**src/rtl/rf_wb_arbiter_if.sv**
```systemverilog
// Register-file writeback bundle between two writeback sources (A: ALU,
// B: load), the register-file write port and the decode-stage hazard probe.
//
// Ports / signals:
//   a_valid/a_addr/a_data  -> ALU writeback request       (master drives)
//   a_ready                <- ALU request accepted        (slave drives)
//   b_valid/b_addr/b_data  -> load writeback request      (master drives)
//   b_ready                <- load request accepted       (slave drives)
//   WrX/waddr/DataIn       <- register-file write port    (slave drives)
//   chk_addr_1/chk_addr_2  -> decode source registers     (master drives)
//   hazard_1/hazard_2      <- pending-write flags         (slave drives)
//   conflict_cnt           <- saturating both-full count  (slave drives)
interface rf_wb_arbiter_if #(
  parameter int unsigned DW = 16,
  parameter int unsigned AW = 4
);

  logic          a_valid;
  logic [AW-1:0] a_addr;
  logic [DW-1:0] a_data;
  logic          a_ready;

  logic          b_valid;
  logic [AW-1:0] b_addr;
  logic [DW-1:0] b_data;
  logic          b_ready;

  logic          WrX;
  logic [AW-1:0] waddr;
  logic [DW-1:0] DataIn;

  logic [AW-1:0] chk_addr_1;
  logic [AW-1:0] chk_addr_2;
  logic          hazard_1;
  logic          hazard_2;

  logic [7:0]    conflict_cnt;

  // Requester / pipeline side.
  modport master (
    output a_valid, a_addr, a_data,
    output b_valid, b_addr, b_data,
    output chk_addr_1, chk_addr_2,
    input  a_ready, b_ready,
    input  WrX, waddr, DataIn,
    input  hazard_1, hazard_2,
    input  conflict_cnt
  );

  // Arbiter side.
  modport slave (
    input  a_valid, a_addr, a_data,
    input  b_valid, b_addr, b_data,
    input  chk_addr_1, chk_addr_2,
    output a_ready, b_ready,
    output WrX, waddr, DataIn,
    output hazard_1, hazard_2,
    output conflict_cnt
  );

endinterface

```
**src/rtl/rf_wb_arbiter.sv**
```systemverilog
// Two-source register-file writeback arbiter.
//
// Each requester (A = ALU, B = load) owns a one-entry slot. Every cycle at
// most one full slot is granted; the grant is written to the register file
// on the following edge through registered WrX/waddr/DataIn. Arbitration is
// round-robin, except that two pending writes to the same register retire
// in arrival order so the newer value lands last.
//
// Ports:
//   clk  - single clock, rising edge
//   rst  - asynchronous, active-low reset
//   bus  - rf_wb_arbiter_if.slave: request handshakes, register-file write
//          port, hazard probe and contention counter
module rf_wb_arbiter #(
  parameter int unsigned DW = 16,
  parameter int unsigned AW = 4
) (
  input  logic           clk,
  input  logic           rst,
  rf_wb_arbiter_if.slave bus
);

  localparam int unsigned   CW      = 8;
  localparam logic [CW-1:0] CNT_MAX = {CW{1'b1}};

  typedef enum logic {
    PTR_A = 1'b0,
    PTR_B = 1'b1
  } ptr_e;

  typedef struct packed {
    logic          full;
    logic [AW-1:0] addr;
    logic [DW-1:0] data;
  } slot_t;

  // Registered state
  slot_t         slot_a_q, slot_a_d;
  slot_t         slot_b_q, slot_b_d;
  logic          older_b_q, older_b_d;   // 1: B holds the older write
  ptr_e          ptr_q, ptr_d;
  logic          wrx_q, wrx_d;
  logic [AW-1:0] waddr_q, waddr_d;
  logic [DW-1:0] wdata_q, wdata_d;
  logic [CW-1:0] cnt_q, cnt_d;

  // Combinational control
  logic both_full;
  logic same_addr;
  logic gnt_a;
  logic gnt_b;
  logic a_ready;
  logic b_ready;
  logic acc_a;
  logic acc_b;

  // True when a write to chk has not yet become visible in the register file.
  function automatic logic addr_pending(
    input logic [AW-1:0] chk,
    input slot_t         sa,
    input slot_t         sb,
    input logic          wrx,
    input logic [AW-1:0] wa
  );
    addr_pending = (sa.full && (sa.addr == chk)) ||
                   (sb.full && (sb.addr == chk)) ||
                   (wrx     && (wa      == chk));
  endfunction

  assign both_full = slot_a_q.full & slot_b_q.full;
  assign same_addr = (slot_a_q.addr == slot_b_q.addr);

  // Grant selection: a lone full slot always wins; with both full, the
  // older write wins on an address match, otherwise the pointer decides.
  always_comb begin
    gnt_a = 1'b0;
    gnt_b = 1'b0;
    if (both_full) begin
      if (same_addr) begin
        gnt_a = ~older_b_q;
        gnt_b = older_b_q;
      end else begin
        gnt_a = (ptr_q == PTR_A);
        gnt_b = (ptr_q == PTR_B);
      end
    end else begin
      gnt_a = slot_a_q.full;
      gnt_b = slot_b_q.full;
    end
  end

  // Ready depends only on slot state, so a slot draining this cycle can
  // refill on the same edge and a single source sustains one write per cycle.
  assign a_ready = ~slot_a_q.full | gnt_a;
  assign b_ready = ~slot_b_q.full | gnt_b;
  assign acc_a   = bus.a_valid & a_ready;
  assign acc_b   = bus.b_valid & b_ready;

  // Next-state logic for slots, age, pointer, write port and counter.
  always_comb begin
    slot_a_d  = slot_a_q;
    slot_b_d  = slot_b_q;
    older_b_d = older_b_q;
    ptr_d     = ptr_q;
    wrx_d     = 1'b0;
    waddr_d   = waddr_q;
    wdata_d   = wdata_q;
    cnt_d     = cnt_q;

    // Drain the granted slot; a same-edge accept overrides the clear.
    if (gnt_a) begin
      slot_a_d.full = 1'b0;
    end
    if (gnt_b) begin
      slot_b_d.full = 1'b0;
    end
    if (acc_a) begin
      slot_a_d = '{full: 1'b1, addr: bus.a_addr, data: bus.a_data};
    end
    if (acc_b) begin
      slot_b_d = '{full: 1'b1, addr: bus.b_addr, data: bus.b_data};
    end

    // Age: the slot loaded later is newer; a simultaneous load makes A older.
    // When the other slot ends up empty the bit is simply don't-care.
    if (acc_a && acc_b) begin
      older_b_d = 1'b0;
    end else if (acc_a) begin
      older_b_d = 1'b1;
    end else if (acc_b) begin
      older_b_d = 1'b0;
    end

    // Register-file write one edge after the grant.
    if (gnt_a) begin
      wrx_d   = 1'b1;
      waddr_d = slot_a_q.addr;
      wdata_d = slot_a_q.data;
      ptr_d   = PTR_B;
    end else if (gnt_b) begin
      wrx_d   = 1'b1;
      waddr_d = slot_b_q.addr;
      wdata_d = slot_b_q.data;
      ptr_d   = PTR_A;
    end

    // Count edges that see both slots occupied before the grant.
    if (both_full && (cnt_q != CNT_MAX)) begin
      cnt_d = cnt_q + CW'(1);
    end
  end

  // State register.
  always_ff @(posedge clk or negedge rst) begin
    if (!rst) begin
      slot_a_q  <= '0;
      slot_b_q  <= '0;
      older_b_q <= 1'b0;
      ptr_q     <= PTR_A;
      wrx_q     <= 1'b0;
      waddr_q   <= '0;
      wdata_q   <= '0;
      cnt_q     <= '0;
    end else begin
      slot_a_q  <= slot_a_d;
      slot_b_q  <= slot_b_d;
      older_b_q <= older_b_d;
      ptr_q     <= ptr_d;
      wrx_q     <= wrx_d;
      waddr_q   <= waddr_d;
      wdata_q   <= wdata_d;
      cnt_q     <= cnt_d;
    end
  end

  assign bus.a_ready      = a_ready;
  assign bus.b_ready      = b_ready;
  assign bus.WrX          = wrx_q;
  assign bus.waddr        = waddr_q;
  assign bus.DataIn       = wdata_q;
  assign bus.conflict_cnt = cnt_q;

  // Decode-stage hazard probes.
  assign bus.hazard_1 = addr_pending(bus.chk_addr_1, slot_a_q, slot_b_q, wrx_q, waddr_q);
  assign bus.hazard_2 = addr_pending(bus.chk_addr_2, slot_a_q, slot_b_q, wrx_q, waddr_q);

endmodule

```
**src/flat_wrapper.sv**
```systemverilog
// flat-port wrapper written by rule: the top's interface ports become plain ports
module rf_wb_arbiter_flat 
#(
  parameter int unsigned DW = 16,
  parameter int unsigned AW = 4
)
  (clk, rst, bus_a_valid, bus_a_addr, bus_a_data, bus_b_valid, bus_b_addr, bus_b_data, bus_chk_addr_1, bus_chk_addr_2, bus_a_ready, bus_b_ready, bus_WrX, bus_waddr, bus_DataIn, bus_hazard_1, bus_hazard_2, bus_conflict_cnt);
  rf_wb_arbiter_if #(.DW(DW), .AW(AW)) bus_i ();
  input  logic clk;
  input  logic rst;
  input wire logic [$bits(bus_i.a_valid)-1:0] bus_a_valid;
  input wire logic [$bits(bus_i.a_addr)-1:0] bus_a_addr;
  input wire logic [$bits(bus_i.a_data)-1:0] bus_a_data;
  input wire logic [$bits(bus_i.b_valid)-1:0] bus_b_valid;
  input wire logic [$bits(bus_i.b_addr)-1:0] bus_b_addr;
  input wire logic [$bits(bus_i.b_data)-1:0] bus_b_data;
  input wire logic [$bits(bus_i.chk_addr_1)-1:0] bus_chk_addr_1;
  input wire logic [$bits(bus_i.chk_addr_2)-1:0] bus_chk_addr_2;
  output wire logic [$bits(bus_i.a_ready)-1:0] bus_a_ready;
  output wire logic [$bits(bus_i.b_ready)-1:0] bus_b_ready;
  output wire logic [$bits(bus_i.WrX)-1:0] bus_WrX;
  output wire logic [$bits(bus_i.waddr)-1:0] bus_waddr;
  output wire logic [$bits(bus_i.DataIn)-1:0] bus_DataIn;
  output wire logic [$bits(bus_i.hazard_1)-1:0] bus_hazard_1;
  output wire logic [$bits(bus_i.hazard_2)-1:0] bus_hazard_2;
  output wire logic [$bits(bus_i.conflict_cnt)-1:0] bus_conflict_cnt;
  assign bus_i.a_valid = bus_a_valid;
  assign bus_i.a_addr = bus_a_addr;
  assign bus_i.a_data = bus_a_data;
  assign bus_i.b_valid = bus_b_valid;
  assign bus_i.b_addr = bus_b_addr;
  assign bus_i.b_data = bus_b_data;
  assign bus_i.chk_addr_1 = bus_chk_addr_1;
  assign bus_i.chk_addr_2 = bus_chk_addr_2;
  assign bus_a_ready = bus_i.a_ready;
  assign bus_b_ready = bus_i.b_ready;
  assign bus_WrX = bus_i.WrX;
  assign bus_waddr = bus_i.waddr;
  assign bus_DataIn = bus_i.DataIn;
  assign bus_hazard_1 = bus_i.hazard_1;
  assign bus_hazard_2 = bus_i.hazard_2;
  assign bus_conflict_cnt = bus_i.conflict_cnt;
  rf_wb_arbiter #(.DW(DW), .AW(AW)) u_core (.clk(clk), .rst(rst), .bus(bus_i));
endmodule
```
**config.mk**
```make
export PLATFORM = asap7
export DESIGN_NAME = rf_wb_arbiter_flat
export DESIGN_NICKNAME = d
export VERILOG_FILES = /design/src/rtl/rf_wb_arbiter_if.sv /design/src/rtl/rf_wb_arbiter.sv /design/src/flat_wrapper.sv
export SDC_FILE = /design/constraint.sdc
export NUM_CORES = 1
export LEC_CHECK = 0
export ABC_AREA = 1
export BUFFER_PORTS_ARGS = -buffer_cell BUFx2_ASAP7_75t_R
export CAP_MARGIN = 25
export CORE_UTILIZATION = 30
export CORNER = WC
export DETAILED_ROUTE_END_ITERATION = 12
export MAX_ROUTING_LAYER = M5
export PLACE_DENSITY_LB_ADDON = 0.12
export SLEW_MARGIN = 20
export SYNTH_ARGS = -nofsm -noshare
export SYNTH_HDL_FRONTEND = slang
export SYNTH_SLANG_ARGS = --single-unit
```
**constraint.sdc**
```tcl
# times in ps, capacitances in fF
create_clock -name clk -period 1260 [get_ports clk]
set_input_delay 63 -clock clk [delete_from_list [all_inputs] [get_ports clk]]
set_output_delay 63 -clock clk [all_outputs]
set_load 1 [all_outputs]
```
==> out/metrics.yaml, run 1 <==
die_h_um: 16.94
htreeDepth: 3
pwr-share-clk: 0.139
comb_power_share: 0.513
peakVddDrop_v: 0.0007210
startpoint_type: "flop"
power_mw: 0.2707
async_flop_share: 1.000
critPathMaxFanout: 41
setup_viol: 0
power_density_nw_per_um2: 3274
synth_comb_area_leader: "compound AO/OA/AOI/OAI gates"
p_int_mw: 0.1586
ios: 85
avgSynthCellArea_sq_um: 0.1374
hold_viol: 0
dr.pass1.iters: 4
areaGrowthSynthToFinish_pct: 23.55
die-area_sq_um: 286.8
arrival_ps: 573
worst_pin_slew_ps: 234.9
finalWorstSetupSlack_ps: 623.8
clockRootBuffer: "BUFx4"
start_util: 0.3024
power.switching_mw: 0.1114
antenna-diode-count: 0
synth.top_cell.area_share: 0.4135
post_drt_wl_per_cell_um: 1.963
grt-ovfl-total: 0
dp_cells: 735
die_w_um: 16.94
wl_m4_um: 70
netlist_instances: 487
synth_cell_types: 23
maxCapViolations: 0
grt_pass1_vias: 4686
synth_adder_area_share: 0
port_buffers: 84
timing.fmax_mhz: 1572
status: "completed"
critical_path_class: "reg -> out"
grt_max_degree: 47
drt_iter0_drc: 73
clk_pin_slew_ps: 35
layout.nets: 727
yosysSeqAreaShare: 0.4135
required_ps: 1197
layout-drive-gt1-share: 0.3103
grt_pass1_wl_um: 2472
gp_congestion: 0.6415
clock_latency_ps: 91
ys_ff_latch: 73
dominantRegCellSynth: "DFFASRHQNx1"
cts_tree: "done"
cts-resized-gates: 0
wl_m2_um: 662
dr_wl_m3_um: 754
finalNonFillerCells: 790
drc: 0
viasPerCell: 5.985
rsz0062_at_grt: "false"
whs_ps: 5.477
final_antenna_net_count: 0
num_rows: 55
num_vias: 4728
clock_skew_ps: 5.431
pwr-share-seq: 0.348
synthSimpleGateAreaFrac: 0.1577
grt.total_usage: 0.09030
slew_headroom: 0.2658
cts_buffers: 9
p_leak_nw: 699.1
synth_top_area_cell: "DFFASRHQNx1"
tns_ps: 0
synthTopCellsByArea: "DFFASRHQNx1 41%, OAI21x1 21%, INVx1 7.8%"
fillers: 1161
numClockSinks: 73
min_period_over_period: 0.5049
end_kind: "output port"
synth_common_cells: "123 x OAI21x1, 119 x INVx1, 73 x DFFASRHQNx1"
clk_path_buf_depth: 2
syn_area_sq_um: 66.92
synth_warnings: 1
min_path_type: "in -> async"
synth_most_common_cell: "OAI21x1"
p_sw_frac: 0.4115
multi_input_area_sq_um: 31.74
synth_compound_gate_area_share: 0.2294
register_area_sq_um: 27.67
coreArea_sq_um: 221.3
detailedPlace.worstSlack_ps: 632.2
drv_slew: 0
wirelength_um: 1551
postCtsSetupBuffers: 0
period_needed_ps: 636.2
hpwlAfterDp_um: 1114
synthXorXnorAreaFrac: 0.08715
-- worst paths after layout --
kind	from	endpoint	slack [ps]	cells past startpoint
worst min-delay path	rst	u_core.bus.waddr[0]	5	1
worst max-delay path	u_core.slot_b_q[19]	bus_b_ready	624	7
worst max register to register	u_core.slot_b_q[19]	u_core.older_b_q	630	8
max in group asynchronous	rst	u_core.slot_a_q[17]	1047	2
min in group clk	bus_a_addr[0]	u_core.slot_a_q[16]	6	3
worst min register to register	u_core.bus.conflict_cnt[6]	u_core.bus.conflict_cnt[6]	85	1
-- critical path, cell delays in order, from the launching register on --
cell         delay, ps
DFFASRHQNx1        131
XOR2x2              62
NOR2x1              31
NAND3x1             20
AOI21x1             19
BUFx3              118
INVx3               46
BUFx2               44
-- power groups by stage --
| stage | combinational [mW] | sequential (mW) | clock, mW |
|---|---|---|---|
| CTS | 0.141 | 0.0946 | 0.0387 |
| detailed placement | 0.139 | 0.0960 | 0 |
| finish | 0.139 | 0.0942 | 0.0376 |
| global route | 0.148 | 0.0959 | 0.0403 |
| global placement | 0.138 | 0.0958 | 0 |
| floorplan | 0.113 | 0.0932 | 0 |
-- sequential cells by signal, summed over array words and instances (netlist names) --
| register | cells |
|---|---|
| u_core.bus.DataIn | 16 |
| u_core.bus.conflict_cnt | 8 |
| u_core.older_b_q | 1 |
| u_core.bus.waddr | 4 |
| u_core.slot_a_q | 21 |
| u_core.bus.WrX | 1 |
| u_core.slot_b_q | 21 |
| u_core.ptr_q | 1 |
-- stage by stage --
stage / instance area [sq um] / util
3_5_place_dp: 78.06 / 0.3527
6_report: 82.68 / 0.3736
3_3_place_gp: 77.81 / 0.3516
2_1_floorplan: 70.07 / -
4_1_cts: 82.54 / 0.3729
5_1_grt: 82.68 / 0.3736
-- cell usage in the layout (no fill, tap or decap), drive strengths merged --
cell type  netlist  layout
NOR2            11      11
OR3             20      20
AOI21            5       5
XOR2             8       8
AO21             2       2
OAI21          123     123
NAND3           24      24
NAND2            9       9
INV            120     121
OAI22            1       1
TIEHI            1      73
BUF             27     147
AND3             4       4
OA21             1       1
DFFASRHQN       73      73
OR5              6       6
AND2            24      24
XNOR2           28      28
-- metal layers --
| layer | part of all wire | global-route usage | vias to the layer above |
|---|---|---|---|
| M3 | 0.49 | 0.1380 | 180 |
| M2 | 0.43 | 0.1619 | 2675 |
| M6 | 0 | - | 0 |
| M1 | - | - | 1812 |
| M4 | 0.045 | 0.01402 | 61 |
| M5 | 0.041 | 0.02536 | 0 |
| M7 | 0 | - | - |
-- what timing repair did --
item	in CTS	in global routing
setup endpoints to repair	0	0
hold buffers	37	2
endpoints found under the hold margin	37	2
-- kinds of logic after synthesis --
logic type,after synthesis
buffers and inverters,147
AO/OA/AOI/OAI,132
AND/OR/NAND/NOR,98
flip-flops,73
XOR/XNOR,36
other,1
-- cell type report --
| type | instances | area share |
|---|---|---|
| Multi-Input combinational cell | 266 | 0.3839 |
| Tap cell | 110 | 0.03879 |
| Inverter | 120 | 0.06454 |
| Clock buffer | 15 | 0.02045 |
| Timing Repair Buffer | 132 | 0.1180 |
| Sequential cell | 73 | 0.3347 |
| Tie cell | 73 | 0.03862 |
| Clock inverter | 1 | 0.001058 |
(Power assumes the default switching activity.)
==> inputs of run 2 (changes only) <==
--- a/config.mk
+++ b/config.mk
@@ -5,7 +5,7 @@
 export SDC_FILE = /design/constraint.sdc
 export NUM_CORES = 1
 export LEC_CHECK = 0
-export ABC_AREA = 1
+export ABC_AREA = 0
 export BUFFER_PORTS_ARGS = -buffer_cell BUFx2_ASAP7_75t_R
 export CAP_MARGIN = 25
 export CORE_UTILIZATION = 30
==> constraint.sdc (replaced) <==
# times in ps, capacitances in fF
create_clock -name clk -period 570 [get_ports clk]
set_input_delay 28.5 -clock clk [delete_from_list [all_inputs] [get_ports clk]]
set_output_delay 28.5 -clock clk [all_outputs]
set_load 1 [all_outputs]
==> run 2 against run 1 <==
Combinational power grew 68%. Total power grew 94%. Clock power grew 88%. Critical path type unchanged. Largest power group unchanged.
==> out/metrics.yaml, run 2 <==
status: "completed"
startpoint_type: "flop"
clk_pin_slew_ps: 33  # -2 ps
num_rows: 50  # -9.1%
r2r_cells: 6  # -2
dr_wl_m3_um: 629  # -17%
antenna-diode-count: 0  # unchanged
clock_latency_ps: 91  # about the same
gp_congestion: 0.5974  # -6.9%
async_flop_share: 1.000  # unchanged
synth_top_area_cell: "DFFASRHQNx1"
cts_tree: "done"
required_ps: 542  # -656 ps
grt_pass1_vias: 4140  # -12%
synth_most_common_cell: "INVx1"
whs_ps: 3.086  # -2.391 ps
hold_viol: 0  # unchanged
power_density_nw_per_um2: 7015  # +110%
avgSynthCellArea_sq_um: 0.1520  # +11%
final_antenna_net_count: 0  # unchanged
arrival_ps: 511  # -62 ps
p_leak_nw: 646.8  # -7.5%
layout_commonest_cell: "BUFx2"
final_cell_mix: "173 x BUFx2, 79 x INVx1, 73 x DFFASRHQNx1, 73 x TIEHIx1, 29 x XNOR2x2"
areaGrowthSynthToFinish_pct: 31.59
hpwlAfterDp_um: 933.4  # -16%
peakVddDrop_v: 0.001436  # +99%
setup_viol: 0  # unchanged
grt_pass1_wl_um: 2061  # -17%
grt-ovfl-total: 0  # unchanged
grt.total_usage: 0.08689  # -0.003406
slew_headroom: 0.3142  # +0.04839
netlist_instances: 374  # -23%
worst_pin_slew_ps: 219.5  # -15.49 ps
start_util: 0.3071  # +0.004715
regToRegSetupSlack_ps: 105  # -525 ps
min_path_type: "in -> async"
die_w_um: 15.77  # -6.9%
drv_slew: 0  # unchanged
viasPerCell: 5.865  # -2.0%
tns_ps: 0  # unchanged
critical_path_class: "reg -> out"
maxCapViolations: 0  # unchanged
synth_cell_types: 30  # +30%
clk_path_buf_depth: 2  # unchanged
clockRootBuffer: "BUFx4"
cts_buffers: 9  # unchanged
post_drt_wl_per_cell_um: 1.816  # -7.5%
period_needed_ps: 539.9
dominantRegCellSynth: "DFFASRHQNx1"
num_vias: 4170  # -12%
min_period_over_period: 0.9472
port_buffers: 84  # unchanged
drc: 0  # unchanged
synth_warnings: 1  # unchanged
drt_iter0_drc: 87  # +19%
synth.top_cell.area_share: 0.4867  # +0.07316
wl_m4_um: 65  # -7.1%
synth_common_cells: "79 x INVx1, 73 x DFFASRHQNx1, 29 x XNOR2x2, 25 x OA21x2"
rsz0062_at_grt: "false"
layout-drive-gt1-share: 0.4173  # +0.1071
coreArea_sq_um: 185.2  # -16%
die-area_sq_um: 248.6  # -13%
ios: 85  # unchanged
wirelength_um: 1291  # -17%
numClockSinks: 73  # unchanged
syn_area_sq_um: 56.86  # -15%
die_h_um: 15.77  # -6.9%
fillers: 1010  # -13%
htreeDepth: 3  # unchanged
synthTopCellsByArea: "DFFASRHQNx1 49%, XNOR2x2 8.2%, INVx1 6.1%"
dr.pass1.iters: 4  # unchanged
layout.nets: 660  # -9.2%
timing.fmax_mhz: 1852
end_kind: "output port"
yosysSeqAreaShare: 0.4867  # +0.07316
ys_ff_latch: 73  # unchanged
grt_max_degree: 43  # -8.5%
wl_m2_um: 522  # -21%
critPathMaxFanout: 12  # -71%
clock_skew_ps: 5.805  # +0.3740 ps
[run 2: cell families after synthesis]
kind of cell              share of synthesized area
buffers and inverters                        0.1028
and+or+nand+nor                              0.1462
AOI/OAI and AO/OA                            0.1703
DFF                                          0.4867
xor gates and xnor gates                    0.09333
other                                     0.0007692
[run 2: power breakdown]
group | switching (mW) | internal (mW)
clock network | 0.0375 | 0.0332
logic | 0.106 | 0.128
registers | 0.0395 | 0.180
total | 0.183 | 0.341
[run 2: stage by stage]
step / power [mW] / util / area, sq um / cells / setup WS, ps
2_1_floorplan: 0.3968 / - / 60.01 / 446 / 118.0
3_3_place_gp: 0.4482 / 0.3657 / 67.71 / 619 / 84.15
3_5_place_dp: 0.4486 / 0.3657 / 67.71 / 619 / 83.76
4_1_cts: 0.5297 / 0.4028 / 74.59 / 708 / 4.228
5_1_grt: 0.5492 / 0.4041 / 74.82 / 711 / 3.085
6_report: 0.5249 / 0.4041 / 74.82 / 711 / 30.11
[run 2: per-layer routing]
layer  track usage  share of wire  vias to the layer above
M7               -              0                        -
M6               -              0                        0
M5         0.03103          0.056                        0
M4         0.01341          0.050                       67
M3          0.1335           0.49                      193
M2          0.1485           0.40                     2303
M1               -              -                     1607
[run 2: timing repair]
action,in CTS,in global routing
endpoints found under the setup margin,2,1
setup buffers,8,1
resized for setup,0,1
pin swaps,0,0
hold buffers,67,2
hold endpoints to repair,70,2
[run 2: worst max-delay path: stages, from the launching register on]
cell and delay [ps]:
DFFASRHQNx1 116, XOR2x1 50, OR4x1 71, AOI21x1 38, NOR2x1 33, BUFx3 56
INVx1 23, BUFx2 31
[run 2: worst paths after layout]
path,startpoint,endpoint
min in group clk,bus_a_data[7],u_core.slot_a_q[7]
max reg2reg,u_core.slot_a_q[19],u_core.slot_a_q[18]
max in group asynchronous,rst,u_core.slot_b_q[10]
max,u_core.slot_a_q[19],bus_b_ready
min,rst,u_core.slot_b_q[1]
min reg2reg,u_core.slot_b_q[2],u_core.slot_b_q[2]
[run 2: final cells by class]
type / count / area (sq um) / share of cell area
sequential: 73 / 27.67 / 0.3698
multi-input combinational: 197 / 23.30 / 0.3114
timing repair buffer: 175 / 12.87 / 0.1721
inverter: 79 / 3.455 / 0.04618
tie: 73 / 3.193 / 0.04267
tap: 100 / 2.916 / 0.03897
clock buffer: 14 / 1.414 / 0.01890
==> inputs of run 3 (changes only) <==
--- a/config.mk
+++ b/config.mk
@@ -8,7 +8,7 @@
 export ABC_AREA = 0
 export BUFFER_PORTS_ARGS = -buffer_cell BUFx2_ASAP7_75t_R
 export CAP_MARGIN = 25
-export CORE_UTILIZATION = 30
+export CORE_UTILIZATION = 45
 export CORNER = WC
 export DETAILED_ROUTE_END_ITERATION = 12
 export MAX_ROUTING_LAYER = M5
==> run 3 against run 2 <==
Cell count down 2.7%. Non-clock buffer count shrank 2. Global-route usage increased by 2.5 points. Clock power increased by 17%. Clock skew fell by 0.11 ps. Critical path depth fell by 1. Sequential cell count did not move. Count of clock-buffer cells in the layout stayed put. Critical endpoint is now bus_a_ready. Largest cell class unchanged.
==> out/metrics.yaml, run 3 (synthesized netlist as in run 2, its figures left out) <==
cpPeakStageDelay_ps: 128  # +12 ps
tns_ps: 0  # unchanged
period_needed_ps: 547.9  # +8.017 ps
worst_pin_slew_ps: 191.7  # -27.77 ps
viasPerCell: 6.114  # +4.2%
status: "completed"
maxCapViolations: 0  # unchanged
ios: 85  # unchanged
layout_commonest_cell: "BUFx2"
setup_viol: 0  # unchanged
antenna-diode-count: 0  # unchanged
finalNonFillerCells: 692  # -2.7%
grt_pass1_wl_um: 1918  # -6.9%
dr.pass1.iters: 4  # unchanged
min_path_type: "in -> reg"
numClockSinks: 73  # unchanged
grt_max_degree: 53  # +23%
layout.nets: 658  # -0.30%
drv_slew: 0  # unchanged
power_density_nw_per_um2: 7175  # +2.3%
arrival_ps: 519  # +8 ps
detailedPlace.worstSlack_ps: 73.42  # -10.34 ps
port_buffers: 84  # unchanged
min_period_over_period: 0.9612  # +0.01407
hpwlAfterDp_um: 827.8  # -11%
layout-drive-gt1-share: 0.4164  # -0.0009552
final_util: 0.6060  # +0.2019
drc: 0  # unchanged
crit_path_top_delay_cell: "DFFASRHQNx1"
holdPathEnd: "u_core.slot_a_q[7]"
grt-ovfl-total: 0  # unchanged
clk_pin_slew_ps: 33  # about the same
die_h_um: 13.24  # -16%
peakVddDrop_v: 0.004455  # +210%
num_vias: 4231  # +1.5%
coreArea_sq_um: 123.7  # -33%
htreeDepth: 3  # unchanged
hold-path-cell-count: 5
timing.critical_path.buf_inv: 3  # unchanged
rsz0062_at_grt: "false"
register_area_sq_um: 27.67  # unchanged
power_mw: 0.5380  # +2.5%
clock_latency_ps: 91  # about the same
hold_start: "bus_a_data[7]"
critPathMaxFanout: 22  # +10
end_kind: "output port"
p_leak_nw: 664.1  # +2.7%
timing.rr.end: "u_core.slot_b_q[10]"
critical_path_class: "reg -> out"
cts_buffers: 9  # unchanged
wirelength_um: 1204  # -6.7%
hold_viol: 0  # unchanged
start_util: 0.4595  # +0.1524
timing.critical_path.cells: "XOR2x2 > OR4x1 > AOI211x1 > BUFx4f > INVx1 > BUFx2"
clockRootBuffer: "BUFx4"
dp_cells: 598  # -3.4%
cts_tree: "done"
grt_pass1_vias: 4058  # -2.0%
grt.total_usage: 0.1116  # +0.02474
clk_path_buf_depth: 2  # unchanged
areaGrowthSynthToFinish_pct: 31.87
post_drt_wl_per_cell_um: 1.740  # -4.2%
num_rows: 41  # -18%
multi_input_area_sq_um: 23.30  # unchanged
drt_iter0_drc: 106  # +22%
gp_congestion: 0.5694  # -4.7%
slew_headroom: 0.4010  # +0.08679
timing.fmax_mhz: 1825  # -1.5%
fillers: 685  # -32%
clock_skew_ps: 5.694  # -0.1111 ps
die_w_um: 13.24  # -16%
final_cell_mix: "166 x BUFx2, 79 x INVx1, 73 x DFFASRHQNx1, 73 x TIEHIx1, 29 x XNOR2x2"
finalWorstSetupSlack_ps: 22.09  # -8.017 ps
cp_top_family: "flip-flops"
startpoint_type: "flop"
final_antenna_net_count: 0  # unchanged
rr_startpoint: "u_core.slot_a_q[18]"
r2r_cells: 6  # unchanged
die-area_sq_um: 175.3  # -29%
regToRegSetupSlack_ps: 95  # -10 ps
required_ps: 542  # about the same
run 3: cell count changes in the layout (fill, tap and decap cells not counted), sizes merged:
cell,delta
BUF,-2
INV,+1
run 3: layout make-up:
cell class                 instances  share of cell area
multi-input combinational        197              0.3107
timing repair buffer             173              0.1756
clock inverter                     1            0.001167
sequential                        73              0.3690
tie                               73             0.04258
inverter                          79             0.04608
tap                               82             0.03189
clock buffer                      14             0.02294
run 3: how the worst max path moves through the flow:
stage | startpoint | to | slack (ps) | cells after the start
floorplan | u_core.slot_a_q[19] | u_core.slot_a_q[1] | 118 | 6
global placement | u_core.slot_b_q[17] | u_core.slot_a_q[8] | 81 | 6
detailed placement | u_core.slot_b_q[18] | u_core.slot_a_q[9] | 73 | 6
CTS | u_core.slot_a_q[18] | bus_b_ready | 2 | 7
global route | u_core.slot_b_q[16] | bus_b_ready | 5 | 7
finish | u_core.slot_a_q[18] | bus_a_ready | 22 | 6
run 3: per-layer routing:
| metal | vias to the layer above | routed length (um) | share of wire | GRT usage |
|---|---|---|---|---|
| M5 | 0 | 52 | 0.043 | 0.03497 |
| M6 | 0 | 0 | 0 | - |
| M1 | 1604 | - | - | - |
| M3 | 216 | 607 | 0.50 | 0.1790 |
| M2 | 2354 | 459 | 0.38 | 0.1849 |
| M7 | - | 0 | 0 | - |
| M4 | 57 | 84 | 0.070 | 0.02001 |
run 3: power by group:
part           internal, mW  total [mW]  leakage [nW]  switching [mW]
clock network        0.0437      0.0826          31.4          0.0389
logic                 0.129       0.235           453           0.106
registers             0.180       0.220           179          0.0402
run 3: metrics by stage:
step | hold WS [ps] | cell area, sq um
2_1_floorplan | 0.2522 | 60.01
3_3_place_gp | 60.24 | 67.00
3_5_place_dp | 60.90 | 67.00
4_1_cts | 0.2367 | 73.54
5_1_grt | 7.221 | 74.98
6_report | 11.75 | 74.98
run 3: tightest hold or removal path: cells and delay by family:
family                 cells  cell delay (ps)
buffers and inverters      4               87
AOI/OAI and AO/OA          1               13
run 3: repair_timing:
item,4_1_cts,5_1_grt
setup buffers,9,2
hold buffers,56,10
gates resized for setup,0,2
endpoints found under the setup margin,2,2
hold endpoints to repair,85,25
